`src/rtl/regfile_dump_reader.sv`:
```
// Streams a contiguous range of register-file words out over a valid/ready port.
// The CPU pipeline is held for the whole dump so the range is a consistent snapshot.
module regfile_dump_reader #(
  parameter int DATA_WIDTH = 32,
  parameter int ADDR_WIDTH = 5
) (
  input  logic                  clk,
  input  logic                  reset,
  input  logic                  start,
  input  logic [ADDR_WIDTH-1:0] first_reg,
  input  logic [ADDR_WIDTH-1:0] last_reg,
  output logic [ADDR_WIDTH-1:0] rd_addr,
  input  logic [DATA_WIDTH-1:0] rd_data,
  output logic                  out_valid,
  input  logic                  out_ready,
  output logic [DATA_WIDTH-1:0] out_data,
  output logic [ADDR_WIDTH-1:0] out_addr,
  output logic                  out_last,
  output logic                  busy,
  output logic                  hold_cpu,
  output logic                  done,
  output logic                  err
);

  typedef enum logic [1:0] {IDLE, READ, SEND, DONE} state_t;

  state_t                  state_q;
  logic [ADDR_WIDTH-1:0]   cur_q, lst_q, cur_d;
  logic [DATA_WIDTH-1:0]   out_data_q;
  logic [ADDR_WIDTH-1:0]   out_addr_q;
  logic                    out_valid_q, out_last_q;
  logic                    done_q, err_q;

  // Stream handshake: a word moves on a rising edge where out_valid and
  // out_ready are both high; the word is held stable until that edge.
  assign cur_d = cur_q + 1'b1;

  always_ff @(posedge clk or negedge reset) begin
    if (!reset) begin
      state_q     <= IDLE;
      cur_q       <= '0;
      lst_q       <= '0;
      out_data_q  <= '0;
      out_addr_q  <= '0;
      out_valid_q <= 1'b0;
      out_last_q  <= 1'b0;
      done_q      <= 1'b0;
      err_q       <= 1'b0;
    end else begin
      done_q <= 1'b0;
      err_q  <= 1'b0;
      case (state_q)
        IDLE: begin
          if (start) begin
            cur_q <= first_reg;
            lst_q <= last_reg;
            if (first_reg <= last_reg) begin
              state_q <= READ;
            end else begin
              state_q <= DONE;
              done_q  <= 1'b1;
              err_q   <= 1'b1;
            end
          end
        end
        READ: begin
          out_data_q  <= rd_data;
          out_addr_q  <= cur_q;
          out_last_q  <= (cur_q == lst_q);
          out_valid_q <= 1'b1;
          state_q     <= SEND;
        end
        SEND: begin
          if (out_valid_q && out_ready) begin
            out_valid_q <= 1'b0;
            out_last_q  <= 1'b0;
            // Compare before incrementing so a range ending at the top address never wraps.
            if (cur_q == lst_q) begin
              state_q <= DONE;
              done_q  <= 1'b1;
            end else begin
              cur_q   <= cur_d;
              state_q <= READ;
            end
          end
        end
        DONE: begin
          state_q <= IDLE;
        end
        default: begin
          state_q <= IDLE;
        end
      endcase
    end
  end

  assign rd_addr   = (state_q == IDLE) ? '0 : cur_q;
  assign out_valid = out_valid_q;
  assign out_data  = out_data_q;
  assign out_addr  = out_addr_q;
  assign out_last  = out_last_q;
  assign busy      = (state_q != IDLE);
  assign hold_cpu  = (state_q != IDLE);
  assign done      = done_q;
  assign err       = err_q;

endmodule

```
`config.mk`:
```
export PLATFORM = ihp-sg13g2
export DESIGN_NAME = regfile_dump_reader
export DESIGN_NICKNAME = d
export VERILOG_FILES = /design/src/rtl/regfile_dump_reader.sv
export SDC_FILE = /design/constraint.sdc
export NUM_CORES = 1
export LEC_CHECK = 0
export CORE_MARGIN = 20
export CORE_UTILIZATION = 50
export DETAILED_ROUTE_END_ITERATION = 8
export DONT_BUFFER_PORTS = 1
export GPL_ROUTABILITY_DRIVEN = 0
export GPL_TIMING_DRIVEN = 0
export HOLD_SLACK_MARGIN = 0.1
export PLACE_DENSITY = 0.71
export REMOVE_ABC_BUFFERS = 1
export SLEW_MARGIN = 25
export SYNTH_ARGS = -nofsm -noshare
export SYNTH_HDL_FRONTEND = slang
export SYNTH_SLANG_ARGS = --single-unit
export TNS_END_PERCENT = 10
```
`constraint.sdc`:
```
create_clock -name clk -period 1.4 [get_ports clk]
set_clock_uncertainty 0.05 [all_clocks]
set_input_delay 0.07 -clock clk [delete_from_list [all_inputs] [get_ports clk]]
set_output_delay 0.07 -clock clk [all_outputs]
set_load 0.01 [all_outputs]
```
==> out/qor.csv, run 1 <==
stage,metric,value,unit
final_layout,fin area,5140,um^2
floorplanning,Cell Rows,23,
synthesis,Syn Inst Count,187,
setup_path,CP Capture Type,flip-flop,
grt,vias in the first global route,1769,
pwr,combinational share of power,24.0,%
sta,"Slew Viols, Final",0,
routing,Via Count,1659,
sta,crit path time final,1.26,ns
pwr,Cell Pwr Density,1050,nW/um^2
routing,vias per inst,6.72,
grt,total grt overflow,0,
pwr,Int Pwr,4.04,mW
sta,Max-slew headroom,91.0,%
pwr,worst vdd ir,10.4,mV
synthesis,Yosys warning total,1,
sta,Final Hold Fails,0,
routing,Iteration-0 DRC Markers,91,
floorplanning,Ports,94,
synthesis,Mean Syn Cell Area,22.7,um^2
synthesis,Synth Flop Type,dfrbpq_1,
clock_tree,clock latency on the worst-skew pair,0.23,ns
clock_tree,clock buffer count from CTS,9,
grt,initial antenna violation count,0,
placement,HPWL Detailed,6430,um
final_layout,area growth from synthesis to layout,21.2,%
floorplanning,Die Ht,132,um
final_layout,Register Area,2600,um^2
setup_path,reg-to-reg startpoint,state_q[1]$_DFFE_PN0P_,
clock_tree,Clock Sinks,53,
grt,largest net degree at the start of global routing,54,
setup_path,critical path startpoint,state_q[1]$_DFFE_PN0P_,
clock_tree,Worst-path clk slew,0.05,ns
status,outcome,"finished, violations left",
pwr,switching power,1.37,mW
floorplanning,core area,7970,um^2
synthesis,sequential area share after synthesis,61.2,%
floorplanning,Tapcells,0,
placement,Cells after DPL,189,
routing,drt total wl,8790,um
floorplanning,Die X,132,um
pwr,Switching Share,25.4,%
setup_path,WS Path Type,flip-flop to flip-flop,
final_layout,"Core Util, Final",64.5,%
grt,first-pass GRT wire length,13300,um
placement,Port Buffers,0,
sta,unrepaired setup endpoints after global routing,no,
final_layout,Fillers,354,
worst_hold_path,Tightest Hold Check Type,input port to flip-flop,
grt,total track usage,6.96,%
sta,Slew @ Worst Pin,0.225,ns
setup_path,Register-to-Register Path Depth,5,
final_layout,antenna cells,0,
clock_tree,CTS tree,done,
pwr,LEAKAGE,221,nW
setup_path,Crit path arrival time,1.32,ns
sta,final worst path period share,90.1,%
final_layout,"commonest non-fill, non-tap cell in the layout",dfrbpq_1,
routing,Avg WL per Cell,35.6,um
routing,drt drc,0,
pwr,sequential share of power,65.9,%
worst_hold_path,Hold Crit Depth,4,
final_layout,Nets,292,
synthesis,post-synthesis cell area,4250,um^2
clock_tree,Max clock buf depth,2,
setup_path,maximum fanout along the worst path,8,
sta,fmax,793,MHz
placement,Area after DPL,4210,um^2
setup_path,"Req. time, crit path",1.46,ns
final_layout,Post-Layout Cell Count,247,
routing,first-pass detailed-route iteration total,4,
final_layout,most frequent cells in the layout,"dfrbpq_1, dlygate4sd3_1, mux2_1",
synthesis,Synth cell types,27,
worst_hold_path,min-delay src,first_reg[2],
sta,setup violators final,0,
clock_tree,# H-tree levels,3,
pwr,Clk pwr share,10.1,%
clock_tree,Root Driver,buf_4,
routing,Routed Antenna Nets,0,
floorplanning,die area,17500,um^2
final_layout,share of cells above drive strength 1,6.07,%
synthesis,Seq cells post-synth,53,
status,failing checks,max-fanout violations,
sta,pins over their fanout limit,1,
floorplanning,initial core utilization,53.3,%
job,Max Cap Viol,0,
final_layout,multi-input logic area,1500,um^2
setup_path,crit path launch type,flip-flop,
## logic make-up (layout without fill, tap and decap cells)
group	after synthesis	in the layout	synth area share (%)
buffers and inverters	16	76	3.55
DFF	53	53	61.2
AOI/OAI and AO/OA	23	23	5.85
muxes	40	40	17.1
and+or+nand+nor	50	50	10.6
xor gates and xnor gates	5	5	1.71
## routing by layer
metal   track usage (%)  wire length, um
Metal4                0              106
Metal3             10.4             3820
Metal5                0                0
Metal2             18.5             4860
## cells in the mapped netlist, types with 2 or more instances
library cell	instances	area, um^2
dfrbpq_1	53	2600
mux2_1	40	726
nand2_1	10	72.6
o21ai_1	10	90.7
nor2b_1	8	72.6
inv_1	7	38.1
nand3_1	7	63.5
nand2b_1	6	54.4
and2_1	5	45.4
xnor2_1	5	72.6
a21oi_1	4	36.3
a221oi_1	4	58.1
buf_2	4	36.3
nor2_1	4	29.0
a21o_1	3	38.1
nand4_1	3	32.7
and4_1	2	29.0
buf_1	2	14.5
buf_8	2	47.2
## worst paths after layout
| path | slack, ns | to |
|---|---|---|
| hold reg to reg | 0.28 | out_addr[0]$_DFFE_PN0P_ |
| setup / recovery | 0.14 | out_data[5]$_DFFE_PN0P_ |
| min in group asynchronous | 0.46 | lst_q[4]$_DFFE_PN0P_ |
| max in group asynchronous | 0.79 | out_data[3]$_DFFE_PN0P_ |
| hold / removal | 0.12 | err$_DFF_PN0_ |
| setup reg to reg | 0.14 | out_data[5]$_DFFE_PN0P_ |
## metrics by stage
| stage | total power [mW] | worst slack (ns) | TNS (ns) | hold slack, ns |
|---|---|---|---|---|
| 5_1_grt | 5.68 | 0.0166 | 0 | 0.123 |
| 2_1_floorplan | 4.42 | -0.154 | -5.91 | 0.117 |
| 3_5_place_dp | 4.80 | 0.0414 | 0 | 0.143 |
| 6_report | 5.41 | 0.138 | 0 | 0.124 |
| 3_3_place_gp | 4.75 | -0.430 | -16.41 | 0.142 |
| 4_1_cts | 5.43 | 0.0270 | 0 | -0.101 |
## cell type report
class                           count  area share [%]
Sequential cell                    53            50.5
Clock buffer                        9            2.54
Multi-Input combinational cell    118            29.1
Inverter                            7           0.741
Timing Repair Buffer               57            16.8
Clock inverter                      3           0.317
## what timing repair did
action | in CTS | in global routing
endpoints found under the setup margin | 0 | 13
setup buffers | 0 | 0
hold buffers | 44 | 2
hold endpoints to repair | 100 | 53
resized for setup | 0 | 2
## power groups by stage
stage	registers, mW	logic (mW)	clock network (mW)
2_1_floorplan	3.44	0.982	0
3_3_place_gp	3.61	1.13	0
3_5_place_dp	3.62	1.18	0
4_1_cts	3.59	1.27	0.561
5_1_grt	3.65	1.41	0.616
6_report	3.57	1.30	0.548
## worst max-delay path: stages, from the launching register on
cell	delay (ns)
dfrbpq_1	0.27
nand2b_1	0.11
buf_1	0.12
buf_1	0.20
buf_2	0.20
mux2_1	0.20
## state kept, by name, summed over array words and instances (netlist names)
register / flops
cur_q: 5
out_data: 32
err: 1
lst_q: 5
out_valid: 1
state_q: 2
out_addr: 5
out_last: 1
done: 1
No activity file was read; power rests on OpenSTA's default activity.
==> run 2: changes to the inputs <==
--- a/config.mk
+++ b/config.mk
@@ -5,6 +5,7 @@
 export SDC_FILE = /design/constraint.sdc
 export NUM_CORES = 1
 export LEC_CHECK = 0
+export CORE_ASPECT_RATIO = 1.5
 export CORE_MARGIN = 20
 export CORE_UTILIZATION = 50
 export DETAILED_ROUTE_END_ITERATION = 8
==> run 2 against run 1 <==
- largest power group unchanged
- maximum frequency is 0.31% higher
- register-to-register slack barely moved
- clock-buffer cell count did not move
- power up 0.41%
- die area increased by 0.87%
- the run still ends with max-fanout violations unresolved
- combinational power barely moved
- flip-flop and latch count is the same
- clock power increased by 2%
- setup slack improved by 0.0039 ns
==> out/qor.csv, run 2 (synthesized netlist as in run 1, its figures left out) <==
stage,metric,value,unit
clock_tree,clock latency on the worst-skew pair,0.23,ns
sta,fmax,795,MHz
routing,vias per inst,6.66,
grt,gr busiest metal,Metal2,
routing,drt total wl,8820,um
sta,Final Hold Fails,0,
sta,"Slew Viols, Final",0,
final_layout,fin area,5150,um^2
setup_path,crit path launch type,flip-flop,
pwr,LEAKAGE,236,nW
floorplanning,initial core utilization,51.7,%
setup_path,WS Path Type,flip-flop to flip-flop,
grt,largest net degree at the start of global routing,54,
clock_tree,CTS tree,done,
routing,Via Count,1644,
placement,Area after DPL,4210,um^2
setup_path,reg-to-reg startpoint,cur_q[1]$_DFFE_PN0P_,
grt,first-pass GRT wire length,13300,um
final_layout,Nets,292,
final_layout,share of cells above drive strength 1,6.07,%
job,Max Cap Viol,0,
routing,first-pass detailed-route iteration total,4,
clock_tree,Max clock buf depth,2,
floorplanning,Tapcells,0,
sta,unrepaired setup endpoints after global routing,no,
floorplanning,Ports,94,
final_layout,antenna cells,0,
final_layout,"commonest non-fill, non-tap cell in the layout",dfrbpq_1,
routing,drt drc,0,
pwr,worst vdd ir,6.37,mV
pwr,Tot Pwr,5.43,mW
final_layout,most frequent cells in the layout,"dfrbpq_1, dlygate4sd3_1, mux2_1",
floorplanning,die area,17600,um^2
grt,Metal4 Use GR,0,%
setup_path,Crit path arrival time,1.30,ns
clock_tree,Root Driver,buf_4,
setup_path,critical path startpoint,cur_q[1]$_DFFE_PN0P_,
routing,Avg WL per Cell,35.7,um
clock_tree,# H-tree levels,3,
setup_path,Reg2Reg Setup Slack,0.14,ns
sta,pins over their fanout limit,1,
setup_path,Register-to-Register Path Depth,7,
sta,setup ws final,0.142,ns
setup_path,"slowest stage cell, crit path",dfrbpq_1,
sta,Slew @ Worst Pin,0.237,ns
pwr,Cell Pwr Density,1050,nW/um^2
clock_tree,postcts setup bufs,0,
grt,Metal3 Use GR,9.33,%
grt,Metal2 GRT Util,20.7,%
setup_path,"Req. time, crit path",1.44,ns
status,failing checks,max-fanout violations,
setup_path,worst path cell trace,"buf_2, xnor2_1, nand3_1, or2_1, buf_2, nand4_1, a221oi_1",
status,outcome,"finished, violations left",
floorplanning,Die Ht,153,um
floorplanning,Die X,115,um
sta,crit path time final,1.26,ns
clock_tree,Worst-path clk slew,0.05,ns
final_layout,area growth from synthesis to layout,21.4,%
sta,final worst path period share,89.8,%
clock_tree,clock buffer count from CTS,9,
routing,Routed Antenna Nets,0,
setup_path,delay of the slowest critical-path stage,0.20,ns
grt,vias in the first global route,1733,
worst_hold_path,min-delay src,first_reg[1],
routing,Iteration-0 DRC Markers,85,
setup_path,CP Capture Type,flip-flop,
final_layout,max reg flops,32,
grt,total track usage,7.10,%
worst_hold_path,Tightest Hold Check Type,input port to flip-flop,
setup_path,Crit path top cell by count,buf_2,
floorplanning,Cell Rows,29,
sta,Max-slew headroom,90.6,%
setup_path,maximum fanout along the worst path,8,
worst_hold_path,Hold Crit Depth,4,
grt,total grt overflow,0,
placement,HPWL Detailed,6320,um
clock_tree,Clock Sinks,53,
final_layout,Fillers,376,
grt,initial antenna violation count,0,
floorplanning,core area,8210,um^2
placement,pre-CTS setup slack,0.0789,ns
sta,setup violators final,0,
placement,Port Buffers,0,
-- run 2: cell types whose count changed in the layout (fill, tap and decap cells not counted), sizes merged --
cell,delta
dlygate4sd3,+1
buf,-1
-- run 2: per-layer routing --
layer | vias up | share of wire, % | wire (um)
Metal3 | 22 | 39 | 3440
Metal1 | 821 | - | -
Metal4 | 0 | 0.86 | 76
Metal5 | - | 0 | 0
Metal2 | 801 | 60 | 5300
-- run 2: final timing paths --
path,to
min in group asynchronous,lst_q[4]$_DFFE_PN0P_
setup reg to reg,cur_q[2]$_DFFE_PN0P_
hold reg to reg,lst_q[1]$_DFFE_PN0P_
hold / removal,err$_DFF_PN0_
setup / recovery,cur_q[2]$_DFFE_PN0P_
max in group asynchronous,out_data[29]$_DFFE_PN0P_
-- run 2: area by class of cell --
| class | count | area, um^2 | share of cell area (%) |
|---|---|---|---|
| multi-input combinational | 118 | 1500 | 29.1 |
| clock buffer | 9 | 131 | 2.54 |
| inverter | 7 | 38.1 | 0.739 |
| clock inverter | 3 | 16.3 | 0.317 |
| sequential | 53 | 2600 | 50.4 |
| timing repair buffer | 57 | 873 | 16.9 |
-- run 2: power by group --
part / internal (mW) / switching (mW) / total [mW]
combinational: 0.744 / 0.552 / 1.30
sequential: 3.06 / 0.519 / 3.58
clock: 0.243 / 0.315 / 0.559
total: 4.05 / 1.39 / 5.43
-- run 2: stage by stage --
stage          std cells  hold WS [ns]  setup TNS (ns)  utilization [%]
2_1_floorplan        178         0.117           -5.91                -
3_3_place_gp         178         0.144          -16.14             50.4
3_5_place_dp         188         0.143               0             51.2
4_1_cts              245        -0.107               0             62.0
5_1_grt              247         0.146               0             62.8
6_report             247         0.133               0             62.8
-- run 2: what timing repair did --
action / CTS / global route
endpoints found under the hold margin: 100 / 53
setup endpoints to repair: 0 / 3
gates resized for setup: 0 / 2
hold buffers: 45 / 2
-- run 2: worst max-delay path, delay by kind of cell, from the launching register on --
kind	cells	cell delay [ns]
flops	1	0.20
buf+inv	2	0.26
compound gates	1	0.16
simple gates	3	0.33
xor+xnor	1	0.11
